==> src/rtl/rr_pkg.sv <==
// Shared definitions for the round-robin grant dispatch block: the dispatch
// FSM state type and the client-number to one-hot conversion helper.
package rr_pkg;

    // Widest one-hot vector the conversion helper can produce.
    localparam int ONEHOT_MAX = 32;

    typedef enum logic [1:0] {
        IDLE     = 2'd0,
        WAIT_GNT = 2'd1,
        OFFER    = 2'd2
    } rr_state_e;

    // One-hot of num within a reqcnt-wide client space; all zeros when num is
    // out of range, so a bogus arbiter answer can never select a client.
    function automatic logic [ONEHOT_MAX-1:0] num_to_onehot(
        input logic [ONEHOT_MAX-1:0] num,
        input int unsigned           reqcnt
    );
        logic [ONEHOT_MAX-1:0] oh;
        oh = '0;
        for (int i = 0; i < ONEHOT_MAX; i++) begin
            if ((i < reqcnt) && (num == ONEHOT_MAX'(i))) begin
                oh[i] = 1'b1;
            end
        end
        return oh;
    endfunction

endpackage

==> src/rtl/rr_pending_cnt.sv <==
// Pending-transaction counter for one client. Increments on a client pulse
// unless full, decrements on the grant handshake, holds when both coincide.
module rr_pending_cnt
    import rr_pkg::*;
#(
    parameter int CNTWIDTH = 4
) (
    input  logic                clk_i,
    input  logic                rst_i,
    input  logic                inc_i,
    input  logic                dec_i,
    output logic [CNTWIDTH-1:0] cnt_o,
    output logic                full_o
);

    localparam logic [CNTWIDTH-1:0] CNT_MAX = '1;

    logic [CNTWIDTH-1:0] cnt_q;
    logic [CNTWIDTH-1:0] cnt_d;

    assign full_o = (cnt_q == CNT_MAX);
    assign cnt_o  = cnt_q;

    // Next count: simultaneous inc/dec cancel; a pulse at max is dropped.
    always_comb begin
        cnt_d = cnt_q;
        if (inc_i && dec_i) begin
            cnt_d = cnt_q;
        end else if (inc_i && !full_o) begin
            cnt_d = cnt_q + 1'b1;
        end else if (dec_i && (cnt_q != '0)) begin
            cnt_d = cnt_q - 1'b1;
        end
    end

    // Counter register with synchronous active-low reset.
    always_ff @(posedge clk_i) begin
        if (!rst_i) begin
            cnt_q <= '0;
        end else begin
            cnt_q <= cnt_d;
        end
    end

endmodule

==> src/rtl/rr_grant_dispatch.sv <==
// Requester-side companion to the round-robin arbiter: tracks per-client
// pending work, presents a snapshot request mask to the arbiter, validates
// the returned client number and offers it downstream as a one-hot grant.
module rr_grant_dispatch
    import rr_pkg::*;
#(
    parameter int REQCNT   = 5,
    parameter int REQWIDTH = $clog2(REQCNT),
    parameter int CNTWIDTH = 4,
    parameter int ARB_LAT  = 2,
    parameter int TIMEOUT  = 16
) (
    input  logic                clk_i,
    input  logic                rst_i,
    input  logic [REQCNT-1:0]   cli_req_i,
    output logic [REQCNT-1:0]   cli_full_o,
    output logic [REQCNT-1:0]   arb_req_o,
    input  logic [REQWIDTH-1:0] arb_num_i,
    input  logic                arb_num_val_i,
    output logic [REQCNT-1:0]   gnt_o,
    output logic                gnt_val_o,
    input  logic                gnt_ready_i,
    output logic                drop_o,
    output logic                timeout_o
);

    // Wait counter only needs to reach TIMEOUT-1.
    localparam int WCW = (TIMEOUT > 1) ? $clog2(TIMEOUT) : 1;
    localparam logic [WCW-1:0] LAT_C  = WCW'(ARB_LAT);
    localparam logic [WCW-1:0] LAST_C = WCW'(TIMEOUT - 1);

    rr_state_e           state_q, state_d;
    logic [REQCNT-1:0]   mask_q, mask_d;
    logic [REQCNT-1:0]   arb_req_q, arb_req_d;
    logic [REQCNT-1:0]   gnt_q, gnt_d;
    logic [WCW-1:0]      wait_q, wait_d;
    logic                drop_q, drop_d;
    logic                tout_q, tout_d;

    logic [CNTWIDTH-1:0] cnt_w [REQCNT];
    logic [REQCNT-1:0]   pend_w;
    logic [REQCNT-1:0]   dec_w;
    logic                hs_w;
    logic [ONEHOT_MAX-1:0] num_oh_w;
    logic [REQCNT-1:0]   num_sel_w;
    logic                num_ok_w;

    for (genvar g = 0; g < REQCNT; g++) begin : g_cnt
        rr_pending_cnt #(
            .CNTWIDTH (CNTWIDTH)
        ) u_cnt (
            .clk_i  (clk_i),
            .rst_i  (rst_i),
            .inc_i  (cli_req_i[g]),
            .dec_i  (dec_w[g]),
            .cnt_o  (cnt_w[g]),
            .full_o (cli_full_o[g])
        );
        assign pend_w[g] = (cnt_w[g] != '0);
    end

    // Grant handshake retires exactly the offered client.
    assign hs_w  = (state_q == OFFER) && gnt_ready_i;
    assign dec_w = hs_w ? gnt_q : '0;

    // Arbiter answer is usable only if in range and part of the snapshot.
    assign num_oh_w  = num_to_onehot(ONEHOT_MAX'(arb_num_i), REQCNT);
    assign num_sel_w = num_oh_w[REQCNT-1:0] & mask_q;
    assign num_ok_w  = (|num_oh_w) && (|num_sel_w);

    assign arb_req_o = arb_req_q;
    assign gnt_o     = gnt_q;
    assign gnt_val_o = (state_q == OFFER);
    assign drop_o    = drop_q;
    assign timeout_o = tout_q;

    // Dispatch FSM: snapshot pending clients, wait for a trustworthy
    // arbiter answer (or give up), then hold the grant until accepted.
    always_comb begin
        state_d   = state_q;
        mask_d    = mask_q;
        arb_req_d = arb_req_q;
        gnt_d     = gnt_q;
        wait_d    = wait_q;
        drop_d    = 1'b0;
        tout_d    = 1'b0;
        case (state_q)
            IDLE: begin
                if (|pend_w) begin
                    mask_d    = pend_w;
                    arb_req_d = pend_w;
                    wait_d    = '0;
                    state_d   = WAIT_GNT;
                end
            end
            WAIT_GNT: begin
                wait_d = wait_q + 1'b1;
                if ((wait_q >= LAT_C) && arb_num_val_i) begin
                    arb_req_d = '0;
                    if (num_ok_w) begin
                        gnt_d   = num_oh_w[REQCNT-1:0];
                        state_d = OFFER;
                    end else begin
                        drop_d  = 1'b1;
                        state_d = IDLE;
                    end
                end else if (wait_q == LAST_C) begin
                    tout_d    = 1'b1;
                    arb_req_d = '0;
                    state_d   = IDLE;
                end
            end
            OFFER: begin
                if (gnt_ready_i) begin
                    gnt_d   = '0;
                    state_d = IDLE;
                end
            end
            default: begin
                arb_req_d = '0;
                gnt_d     = '0;
                state_d   = IDLE;
            end
        endcase
    end

    // FSM and output registers; reset abandons any in-flight grant.
    always_ff @(posedge clk_i) begin
        if (!rst_i) begin
            state_q   <= IDLE;
            mask_q    <= '0;
            arb_req_q <= '0;
            gnt_q     <= '0;
            wait_q    <= '0;
            drop_q    <= 1'b0;
            tout_q    <= 1'b0;
        end else begin
            state_q   <= state_d;
            mask_q    <= mask_d;
            arb_req_q <= arb_req_d;
            gnt_q     <= gnt_d;
            wait_q    <= wait_d;
            drop_q    <= drop_d;
            tout_q    <= tout_d;
        end
    end

endmodule

==> config.mk <==
export PLATFORM = asap7
export DESIGN_NAME = rr_grant_dispatch
export DESIGN_NICKNAME = d
export VERILOG_FILES = /design/src/rtl/rr_pkg.sv /design/src/rtl/rr_pending_cnt.sv /design/src/rtl/rr_grant_dispatch.sv
export SDC_FILE = /design/constraint.sdc
export NUM_CORES = 1
export LEC_CHECK = 0
export BUFFER_PORTS_ARGS = -buffer_cell BUFx3_ASAP7_75t_R
export CAP_MARGIN = 20
export CORE_MARGIN = 1
export CORE_UTILIZATION = 54
export CORNER = BC
export CTS_BUF_LIST = BUFx8_ASAP7_75t_R BUFx16f_ASAP7_75t_R
export DETAILED_ROUTE_END_ITERATION = 16
export PLACE_DENSITY = 0.78
export SLEW_MARGIN = 10
export SYNTH_ARGS = -nofsm -noshare
export SYNTH_HDL_FRONTEND = slang
export SYNTH_SLANG_ARGS = --single-unit
==> constraint.sdc <==
# times in ps, capacitances in fF
create_clock -name clk_i -period 180 [get_ports clk_i]
set_clock_uncertainty 10 [all_clocks]
set_input_delay 9 -clock clk_i [delete_from_list [all_inputs] [get_ports clk_i]]
set_output_delay 9 -clock clk_i [all_outputs]
set_load 2 [all_outputs]
# After elaboration in Yosys (flattened, before gate mapping)
# Cells that the tools add are included.
[totals] reg_bits=43 input_bits=12 out_inout_bits=18 elab_cells=136
[op_classes] add_sub_neg=11 order_cmp=1 n_eq_ne=17 n_mux=34 bitwise_logic=10 n_reduce_logical=51
[op_table] op="$mux W4" count=11
[op_table] op="$mux W5" count=7
[op_table] op="$pmux W5 S3" count=2
[op_table] op="$add A4 B1 Y4 const B" count=6
[op_table] op="$eq A4 B4 Y1 const B" count=6
[op_table] op="$reduce_bool A4 Y1" count=5
[op_table] op="$sub A4 B1 Y4 const B" count=5
[op_table] op="$logic_and A1 B1 Y1" count=18
[op_table] op="$reduce_or A5 Y1" count=3
[op_table] op="$reduce_and A2 Y1" count=7
[op_table] op="$reduce_bool A2 Y1" count=6
[op_table] op="$mux W2" count=5
[op_table] op="$not A1 Y1" count=9
[op_table] op="$reduce_and A3 Y1" count=3
[op_table] op="$pmux W4 S2" count=1
[op_table] op="$mux W1" count=7
[op_table] op="$eq A3 B2 Y1 const B" count=2
[op_table] op="$ne A2 B2 Y1 const B" count=3
[op_table] op="$pmux W2 S3" count=1
[op_table] op="$and A5 B5 Y5" count=1
[op_table] op="$logic_not A1 Y1" count=5
[op_table] op="$ge A4 B2 Y1 const B" count=1
[op_table] op="$reduce_and A4 Y1" count=1
[op_table] op="$eq A3 B1 Y1 const B" count=1
[op_table] op="8 further kinds" count=8

# Longest topological paths before layout
# Gate-level depths: netlist of the first run.
[logic_depth] depth_word=8 mapped_depth=8 ltp_nobuf=6

# Modules after synthesis
# A second synthesis of the first run with hierarchy kept.
[hier_totals] cells_unflattened=344 hier_area_um2=41.918
[modules_own_cells] module="rr_pending_cnt" n_inst=5 cells_per_inst=41 area_each_um2=5.001 seq_area_each_um2=1.166
[modules_own_cells] module="rr_grant_dispatch" n_inst=1 cells_per_inst=139 area_each_um2=16.913 seq_area_each_um2=6.707

# Worst setup path after synthesis of the first run
# No wires, ideal clock.
[synth_path] path_kind="register to register" from="reg g_cnt[0].u_cnt.cnt_q[2]" to="reg g_cnt[0].u_cnt.cnt_q[1]" setup_ps=15.0 t_arrival_ps=181.4 t_required_ps=155.0 path_slack_ps=-26.4 stages_incl_launch_ff=7 n_path_buf=0 synth_period_minus_slack_ps=206.4 path_cell_list="DFFHQNx1 -> AND4x2 -> OR5x1 -> OA22x2 -> AO21x1 -> XOR2x2 -> AND2x2"
[synth_between] elab_chain_cells=5 word_cells_on_any_way=8 cone_classes="1 x eq/ne; 1 x mux; 6 x reduce/logical"
[synth_rtl] item="start: declaration" line_no="rr_pending_cnt.sv:18" source="logic [CNTWIDTH-1:0] cnt_q;"
[synth_rtl] item="start signal: assignment" line_no="rr_pending_cnt.sv:41" source="cnt_q <= cnt_d;"
[synth_rtl] item="$eq A4 B4 Y1" line_no="rr_pending_cnt.sv:21" source="assign full_o = (cnt_q == CNT_MAX);"
[synth_rtl] item="$logic_not A1 Y1" line_no="rr_pending_cnt.sv:29" source="end else if (inc_i && !full_o) begin"
[synth_rtl] item="$logic_and A1 B1 Y1" line_no="rr_pending_cnt.sv:29"
[synth_rtl] item="$reduce_bool A2 Y1 (no line)"
[synth_rtl] item="$reduce_and A2 Y1 (no line)"
# Parallel ways exist; a longest one is shown, timed or not.
# A chain may end at the register's enable or synchronous reset.

# Final worst setup path of the first run
[layout_path] from="reg state_q[0]" to="reg g_cnt[2].u_cnt.cnt_q[3]"
[layout_between] elab_chain_cells=6 word_cells_on_any_way=8 cone_classes="1 x eq/ne; 1 x mux; 1 x bitwise; 5 x reduce/logical"
[layout_rtl] item="start: declaration" line_no="rr_grant_dispatch.sv:32" source="rr_state_e state_q, state_d;"
[layout_rtl] item="start signal: assignment" line_no="rr_grant_dispatch.sv:138" source="state_q <= state_d;"
[layout_rtl] item="$eq A2 B2 Y1 (*)" line_no="rr_grant_dispatch.sv:63" source="assign hs_w = (state_q == OFFER) && gnt_ready_i;"
[layout_rtl] item="$logic_and A1 B1 Y1 (*)" line_no="rr_grant_dispatch.sv:63"
[layout_rtl] item="$mux W5 (*)" line_no="rr_grant_dispatch.sv:64" source="assign dec_w = hs_w ? gnt_q : '0;"
[layout_rtl] item="$logic_and A1 B1 Y1, on equally long branches" line_no="rr_pending_cnt.sv:31, rr_pending_cnt.sv:27"
[layout_rtl] item="$reduce_bool A2 Y1 (no line) / $not A1 Y1 (equally long branches)"
[layout_rtl] item="$reduce_and A2 Y1 (no line) (*)"
[layout_rtl] item="end signal: assignment" line_no="rr_pending_cnt.sv:41"
[layout_rtl] item="end: declaration" line_no="rr_pending_cnt.sv:18"
# Every way passes the cells marked *; elsewhere a longest branch is shown, timed or not.

==> results.sh, run 1 <==
export IMPL_outcome="complete, but fails checks"
export IMPL_violations="negative setup slack"
export IMPL_period_needed_ps=192.7
export IMPL_synth_ff_type="DFFHQNx1"
export IMPL_timing_reg2reg_setup_slack_ps=-13
export IMPL_drive_above_1_share_pct=46.12
export IMPL_yosysTopAreaCellShare_pct=30.98
export IMPL_synth_largest_area_cell="DFFHQNx1"
export IMPL_reg2reg_depth=6
export IMPL_routedWlPerCell_um=1.610
export IMPL_ios=30
export IMPL_cp_max_fo=6
export IMPL_coreArea_um2=71.86
export IMPL_crit_top_cell="OR4x1"
export IMPL_slew_violations=0
export IMPL_finalSetupViolations=31
export IMPL_hp_class="input pin to flop"
export IMPL_nets=462
export IMPL_synth_comb_area_leader="simple AND/OR/NAND/NOR gates"
export IMPL_worst_pin_slew_ps=34.59
export IMPL_ys_types=43
export IMPL_cts_root_buf="BUFx8"
export IMPL_drc=0
export IMPL_initial_utilization_pct=56.32
export IMPL_htree_levels=2
export IMPL_ant_nets=0
export IMPL_cp_num_cells=6
export IMPL_layout_commonest_cell="BUFx3"
export IMPL_first_pass_iters=4
export IMPL_gp_congestion=0.5183
export IMPL_dp_hpwl_um=604.2
export IMPL_syn_inst=344
export IMPL_rows=31
export IMPL_synth_adder_area_share_pct=0
export IMPL_whs_path_depth=4
export IMPL_relSlewSlack_pct=89.19
export IMPL_grt_pass1_wl_um=1348
export IMPL_startpoint_type="flop"
export IMPL_fin_ws_ps=-12.71
export IMPL_async_flop_share_pct=0
export IMPL_wl_um=826
export IMPL_postSynthAreaPerCell_um2=0.1177
export IMPL_syn_num_nets=356
export IMPL_crit_required_ps=204
export IMPL_overflow=0
export IMPL_peakVddDrop_mv=5.309
export IMPL_drt_iter0_drc=87
export IMPL_hold_violations=0
export IMPL_port_buffers=29
export IMPL_worstPathArrival_ps=216
export IMPL_grt_max_degree=28
export IMPL_p_per_area_nw_per_um2=19820
export IMPL_synthXorXnorAreaFrac_pct=3.278
export IMPL_n_antenna_cell=0
export IMPL_grt_pass1_vias=3166
export IMPL_timing_hold_ws_ps=3.461
export IMPL_stdcell_count=513
export IMPL_clock_sinks=43
export IMPL_track_usage_pct=9.034
export IMPL_vias=3347
export IMPL_cp_end_kind="flop"
export IMPL_dpl_cell_area_um2=48.45
export IMPL_seq_area_frac_synth_pct=30.98
export IMPL_critPathSlowestCell="DFFHQNx2"
export IMPL_ys_top_cells_by_area="DFFHQNx1, NAND2x1, INVx1, AO21x1, AND2x2"
export IMPL_clk_latency_ps=37
export IMPL_clockBufferDepth=2
export IMPL_die_area_um2=113.6
export IMPL_cts_tree="done"
export IMPL_power_total_mw=1.036
export IMPL_yosys_warnings=1
export IMPL_critPathKind="flop to flop"
export IMPL_post_route_period_util_pct=107.1
export IMPL_cap_violations=0
export IMPL_final_cell_mix="BUFx3, INVx1, DFFHQNx1"
export IMPL_design_area_um2=52.25
export IMPL_max_freq_ghz=5.189
export IMPL_dp_cells=476
export IMPL_synth_simple_area_share_pct=32.38
export IMPL_path_delay_family="simple AND/OR/NAND/NOR gates"
export IMPL_slowest_delay_ps=50
export IMPL_area_delta_synth_final_pct=29.11
export IMPL_cts_clk_slew_worst_paths_ps=13
export IMPL_critPathBufInv=1
export IMPL_synth_compound_area_share_pct=22.30
export IMPL_syn_area_um2=40.47
export IMPL_vias_per_cell=6.524
export IMPL_ys_seq_elements=43
export IMPL_die_height_um=10.66
export IMPL_dp_slack_ps=-20.48
export IMPL_rsz0062_at_grt="true"
export IMPL_p_leak_nw=37.65
export IMPL_cts_buffers=5
export IMPL_die_width_um=10.66
export IMPL_worstPathCellList="INVx4, OR3x2, OR4x1, OA21x2, OR4x1, AND3x2"
## path summary, 6_finish.rpt
kind | from | to
worst min-delay path | arb_num_i[0] | gnt_o[3]
worst min register to register | mask_q[2] | mask_q[2]
worst max-delay path | state_q[0] | g_cnt[2].u_cnt.cnt_o[3]
worst max register to register | state_q[0] | g_cnt[2].u_cnt.cnt_o[3]
## stage by stage
stage                     TNS [ps]  util [%]
final                       -182.6     72.71
after detailed placement    -325.0     67.42
after global routing        -298.8     72.71
after global placement      -271.0     67.42
after floorplan             -364.7         -
after CTS                   -159.3     70.60
## state kept, by name, summed over array words and instances, names as in the netlist
name and flops:
drop_o 1, timeout_o 1, g_cnt.u_cnt.cnt_o 20, state_q 2, arb_req_o 5, mask_q 5
wait_q 4, gnt_o 5
## layer usage
| metal | track usage (%) | routed length, um |
|---|---|---|
| M6 | 0 | 0 |
| M5 | 1.913 | 19 |
| M4 | 2.705 | 73 |
| M3 | 20.08 | 439 |
| M7 | 0 | 0 |
| M2 | 18.82 | 294 |
## repair_timing
| item | CTS | global route |
|---|---|---|
| cloned | 0 | 1 |
| hold endpoints to repair | 18 | 0 |
| resized for setup | 2 | 11 |
| hold buffers | 11 | 0 |
| pin swaps | 15 | 16 |
| setup buffers | 4 | 13 |
| setup endpoints to repair | 36 | 42 |
## power by group
part,internal (mW),leakage [nW],switching [mW]
clock network,0.130,0.826,0.125
logic,0.193,29.7,0.165
registers,0.402,7.09,0.0196
total,0.726,37.7,0.310
## worst reg2reg max path: stages (launching register included)
cell	delay [ps]
DFFHQNx2	50
INVx4	9
OR3x2	28
OR4x1	29
OA21x2	22
OR4x1	27
AND3x2	14
## synthesized netlist by cell type (2+ instances only)
library cell and count:
AO21x1 22, BUFx2 11, OA211x2 5, BUFx3 5, XNOR2x1 3, AND4x2 3
NOR2x1 13, OAI22x1 6, OR2x2 5, AND2x2 20, AND4x1 9, XNOR2x2 3
AND3x2 5, AOI21x1 10, OR4x1 13, OAI21x1 5, XOR2x2 2, OA22x2 2
OA21x2 15, OR5x1 2, AOI211x1 5, AND3x1 18, DFFHQNx1 43, OR3x1 20
INVx1 51, BUFx6f 3, NAND2x1 26, AO221x1 2, BUFx4f 3
## layout make-up
type	instances	area (um2)
multi-input combinational	225	23.59
fill	368	19.61
sequential	43	12.58
timing repair buffer	121	10.73
inverter	54	2.522
tap	62	1.808
clock buffer	5	0.8748
clock inverter	3	0.1458
## cells by family after synthesis
| logic type | after synthesis |
|---|---|
| flops | 43 |
| simple gates | 139 |
| compound gates | 78 |
| xor+xnor | 8 |
| buf+inv | 76 |
(Power assumes the default switching activity.)
==> inputs of run 2 (changes only) <==
Settings changed: CELL_PAD_IN_SITES_DETAIL_PLACEMENT set to 0, CELL_PAD_IN_SITES_GLOBAL_PLACEMENT set to 1, CORE_UTILIZATION 54 to 42, PLACE_DENSITY 0.78 to not set, PLACE_DENSITY_LB_ADDON set to 0.1.
==> run 2 against run 1 <==
Effect of this change:
- combinational power down 1%
- core utilization down 17 points
- the run still ends with negative setup slack unresolved
- final area up 1.2%
- largest cell class unchanged
==> results.sh, run 2 (synthesis results as in run 1) <==
export IMPL_clk_latency_ps=37
export IMPL_outcome="complete, but fails checks"
export IMPL_grt_pass1_wl_um=1299
export IMPL_overflow=0
export IMPL_rows=36
export IMPL_track_usage_pct=7.122
export IMPL_die_width_um=11.82
export IMPL_timing_reg2reg_setup_slack_ps=-13
export IMPL_drt_iter0_drc=74
export IMPL_gp_congestion=0.5437
export IMPL_cp_end_kind="flop"
export IMPL_final_cell_mix="BUFx3, INVx1, DFFHQNx1"
export IMPL_area_delta_synth_final_pct=30.62
export IMPL_timing_hold_ws_ps=4.448
export IMPL_cts_root_buf="BUFx8"
export IMPL_reg2reg_depth=6
export IMPL_num_fill_cells=558
export IMPL_cts_clk_slew_worst_paths_ps=13
export IMPL_relSlewSlack_pct=86.14
export IMPL_critPathKind="flop to flop"
export IMPL_wl_m2_um=346
export IMPL_worstPathArrival_ps=217
export IMPL_nets=464
export IMPL_grt_pass1_vias=3006
export IMPL_dp_slack_ps=-18.51
export IMPL_clock_sinks=43
export IMPL_cap_violations=0
export IMPL_r2r_end="g_cnt[2].u_cnt.cnt_o[3]"
export IMPL_cts_buffers=5
export IMPL_peakVddDrop_mv=6.113
export IMPL_crit_required_ps=204
export IMPL_n_antenna_cell=0
export IMPL_max_freq_ghz=5.180
export IMPL_startpoint_type="flop"
export IMPL_die_area_um2=139.6
export IMPL_drive_above_1_share_pct=45.92
export IMPL_min_to="gnt_o[3]"
export IMPL_die_height_um=11.82
export IMPL_finalSetupViolations=27
export IMPL_cts_tree="done"
export IMPL_ant_nets=0
export IMPL_initial_utilization_pct=42.60
export IMPL_wl_m4_um=62
export IMPL_clockBufferDepth=2
export IMPL_routedWlPerCell_um=1.549
export IMPL_largest_register_ffs=20
export IMPL_wl_um=813
export IMPL_whs_path_depth=4
export IMPL_hp_class="input pin to flop"
export IMPL_vias=3237
export IMPL_first_pass_iters=4
export IMPL_r2r_start="state_q[0]"
export IMPL_hold_violations=0
export IMPL_post_route_period_util_pct=107.3
export IMPL_grt_max_degree=39
export IMPL_layout_commonest_cell="BUFx3"
export IMPL_dp_hpwl_um=609
export IMPL_htree_levels=2
export IMPL_port_buffers=29
export IMPL_seqCellArea_um2=12.57
export IMPL_fin_util_pct=55.65
export IMPL_slew_violations=0
export IMPL_worstHoldStart="arb_num_i[0]"
export IMPL_cp_max_fo=6
export IMPL_p_leak_nw=38.16
export IMPL_multi_input_area_um2=23.49
export IMPL_violations="negative setup slack"
export IMPL_power_total_mw=1.073
export IMPL_fin_ws_ps=-13.07
export IMPL_rsz0062_at_grt="true"
export IMPL_period_needed_ps=193.1
export IMPL_worst_pin_slew_ps=44.34
export IMPL_coreArea_um2=95.00
export IMPL_vias_per_cell=6.166
export IMPL_drc=0
export IMPL_m3_length_um=379
export IMPL_p_per_area_nw_per_um2=20300
export IMPL_ios=30
==> run 2: per-stage QoR <==
stage          instance area, um2  std cells  setup TNS (ps)
6_report                    52.87        525          -160.9
5_1_grt                     52.87        525          -292.8
4_1_cts                     51.31        510          -142.2
3_5_place_dp                48.57        484          -365.3
3_3_place_gp                48.57        484          -315.6
2_1_floorplan               40.56        344          -364.7
==> run 2: worst max path at each step <==
stage / from / endpoint / cells after the start
final: state_q[0] / g_cnt[2].u_cnt.cnt_o[3] / 6
after global routing: state_q[0] / g_cnt[2].u_cnt.cnt_o[3] / 6
after CTS: state_q[0] / gnt_o[1] / 7
after detailed placement: state_q[1] / g_cnt[1].u_cnt.cnt_o[1] / 6
after global placement: state_q[1] / g_cnt[1].u_cnt.cnt_o[1] / 6
after floorplan: g_cnt[0].u_cnt.cnt_o[1] / wait_q[3] / 7
==> run 2: area by class of cell <==
cell class,count,area share [%]
repair buffers,123,20.71
inverters,54,4.716
well taps,72,3.971
clock buffers,7,2.317
clock inverters,1,0.08274
multi-input cells,225,44.43
flip-flops and latches,43,23.77
==> run 2: what timing repair did <==
action                                  in CTS  in global routing
endpoints found under the setup margin      36                 40
pin swaps                                   13                 22
cloned                                       0                  0
endpoints found under the hold margin       15                  0
resized for setup                            2                  7
hold buffers                                 9                  0
setup buffers                                9                 15
==> run 2: worst max-delay path, cell delays in order (launching register included) <==
cell,delay [ps]
DFFHQNx1,48
INVx4,9
OR3x2,29
OR4x1,28
OA21x2,22
OR4x1,26
AND3x2,14
==> run 2: power breakdown <==
part           switching (mW)  internal (mW)  total, mW
registers              0.0191          0.402      0.421
logic                   0.162          0.192      0.354
clock network           0.121          0.177      0.298
total                   0.302          0.771       1.07
==> run 2: per-layer routing <==
metal | vias up | global-route usage (%) | share of wire [%]
M7 | - | 0 | 0
M6 | 0 | 0 | 0
M5 | 0 | 2.199 | 3.0
M4 | 22 | 2.297 | 7.6
M3 | 131 | 13.82 | 47
M2 | 1701 | 16.58 | 43
M1 | 1383 | - | -
==> inputs of run 3 (changes only) <==
Settings changed: BUFFER_PORTS_ARGS -buffer_cell BUFx3_ASAP7_75t_R to -buffer_cell BUFx2_ASAP7_75t_R.
==> run 3 against run 2 <==
Effect of this change:
- first-iteration DRC count shrank 9.5%
- non-clock buffer count shrank 3
- core utilization shrank 0.74 points
- register-to-register slack is essentially flat
- the flow still finishes with violations (negative setup slack)
- maximum frequency grew 0.29%
- via count grew 0.15%
- flip-flop and latch count is the same
- sequential share of layout area grew 0.37 points
- highest routed layer unchanged
- total power shrank 4.8%
- final cell count shrank 0.76%
- combinational power is essentially flat
==> results.sh, run 3 (synthesis results as in run 1) <==
export IMPL_period_needed_ps=192.5
export IMPL_drive_above_1_share_pct=45.66
export IMPL_vias_per_cell=6.223
export IMPL_clock_sinks=43
export IMPL_crit_required_ps=199
export IMPL_m3_length_um=392
export IMPL_stdcell_count=521
export IMPL_pwr_share_seq_pct=41.3
export IMPL_startpoint_type="flop"
export IMPL_cts_tree="done"
export IMPL_design_area_um2=52.17
export IMPL_area_delta_synth_final_pct=28.89
export IMPL_p_leak_nw=37.39
export IMPL_hold_violations=0
export IMPL_cp_max_fo=4
export IMPL_track_usage_pct=7.324
export IMPL_clockBufferDepth=2
export IMPL_worstPathArrival_ps=212
export IMPL_timing_hold_ws_ps=0.6380
export IMPL_drt_iter0_drc=67
export IMPL_internal_power_mw=0.7203
export IMPL_layout_commonest_cell="BUFx3"
export IMPL_cts_buffers=5
export IMPL_gp_congestion=0.5441
export IMPL_grt_max_degree=26
export IMPL_worst_pin_slew_ps=37.37
export IMPL_vias=3242
export IMPL_rsz0062_at_grt="true"
export IMPL_cp_end_kind="flop"
export IMPL_dp_cells=487
export IMPL_relSlewSlack_pct=88.32
export IMPL_largest_register_ffs=20
export IMPL_combPwrFrac_pct=34.4
export IMPL_die_height_um=11.82
export IMPL_wl_m2_um=360
export IMPL_finalSetupViolations=31
export IMPL_peakVddDrop_mv=6.129
export IMPL_num_fill_cells=558
export IMPL_outcome="complete, but fails checks"
export IMPL_die_width_um=11.82
export IMPL_p_per_area_nw_per_um2=19580
export IMPL_wl_um=814
export IMPL_first_pass_iters=2
export IMPL_grt_pass1_wl_um=1339
export IMPL_final_cell_mix="BUFx3, INVx1, DFFHQNx1"
export IMPL_post_route_period_util_pct=106.9
export IMPL_ant_nets=0
export IMPL_die_area_um2=139.6
export IMPL_dp_hpwl_um=630.1
export IMPL_htree_levels=2
export IMPL_n_antenna_cell=0
export IMPL_cts_clk_slew_worst_paths_ps=12
export IMPL_ios=30
export IMPL_initial_utilization_pct=42.60
export IMPL_dpl_cell_area_um2=48.64
export IMPL_drc=0
export IMPL_routedWlPerCell_um=1.562
export IMPL_nets=461
export IMPL_critPathKind="flop to flop"
export IMPL_netSwitchingFraction_pct=29.49
export IMPL_cts_root_buf="BUFx8"
export IMPL_clk_latency_ps=37
export IMPL_power_frac_clock_pct=24.3
export IMPL_switchingPower_mw=0.3013
export IMPL_max_freq_ghz=5.195
export IMPL_fin_ws_ps=-12.51
export IMPL_wl_m4_um=48
export IMPL_overflow=0
export IMPL_coreArea_um2=95.00
export IMPL_port_buffers=29
export IMPL_rows=36
export IMPL_violations="negative setup slack"
export IMPL_cap_violations=0
export IMPL_hp_class="input pin to flop"
export IMPL_slew_violations=0
export IMPL_grt_pass1_vias=3023
run 3: changes by cell type in the layout (fill, tap and decap cells not counted), moves of 2 or more:
cell | before | now
BUFx2 | 9 | 34
BUFx3 | 108 | 77
BUFx6f | 5 | 9
BUFx8 | 7 | 5
DFFHQNx1 | 41 | 39
DFFHQNx2 | 2 | 4
run 3: metal layers:
layer	global-route usage (%)	share of wire [%]	vias up
M4	2.123	5.9	15
M6	0	0	0
M3	14.47	48	108
M7	0	0	-
M5	1.355	1.5	0
M1	-	-	1375
M2	17.74	44	1744
run 3: cell type report:
type	instances	area, um2	area share (%)
multi-input cells	225	23.49	45.03
flip-flops and latches	43	12.60	24.15
repair buffers	120	10.53	20.18
inverters	54	2.493	4.779
well taps	72	2.100	4.025
clock buffers	5	0.8748	1.677
clock inverters	2	0.08748	0.1677
run 3: critical path, stage by stage (launching register included):
cell	delay, ps
DFFHQNx2	50
BUFx6f	18
OR5x1	33
OA22x2	21
AO21x1	17
XOR2x2	23
AND2x2	14
run 3: worst paths after layout:
| path | endpoint | cells after the start | from | slack (ps) |
|---|---|---|---|---|
| worst min-delay path | timeout_o | 5 | arb_num_val_i | 0.6 |
| worst max-delay path | g_cnt[1].u_cnt.cnt_o[1] | 6 | state_q[1] | -13 |
| worst min register to register | timeout_o | 2 | wait_q[3] | 37 |
| worst max register to register | g_cnt[1].u_cnt.cnt_o[1] | 6 | state_q[1] | -13 |
run 3: power by group through the flow:
stage	combinational, mW	clock (mW)	sequential (mW)
2_1_floorplan	0.243	0	0.434
3_3_place_gp	0.324	0	0.434
3_5_place_dp	0.325	0	0.434
4_1_cts	0.341	0.251	0.422
5_1_grt	0.367	0.261	0.424
6_report	0.351	0.249	0.422
run 3: what timing repair did:
action	CTS	global route
pin swaps	18	15
endpoints found under the setup margin	39	41
gates resized for setup	4	8
hold endpoints to repair	12	0
hold buffers	8	0
setup buffers	9	10
run 3: metrics by stage:
step	total power [mW]	TNS [ps]	utilization [%]	worst slack (ps)
finish	1.022	-162.8	54.91	-12.51
global route	1.051	-325.0	54.91	-16.91
CTS	1.015	-188.6	53.82	-12.39
detailed placement	0.7584	-486.0	51.20	-18.36
global placement	0.7577	-450.6	51.20	-18.28
floorplan	0.6772	-364.7	-	-19.84
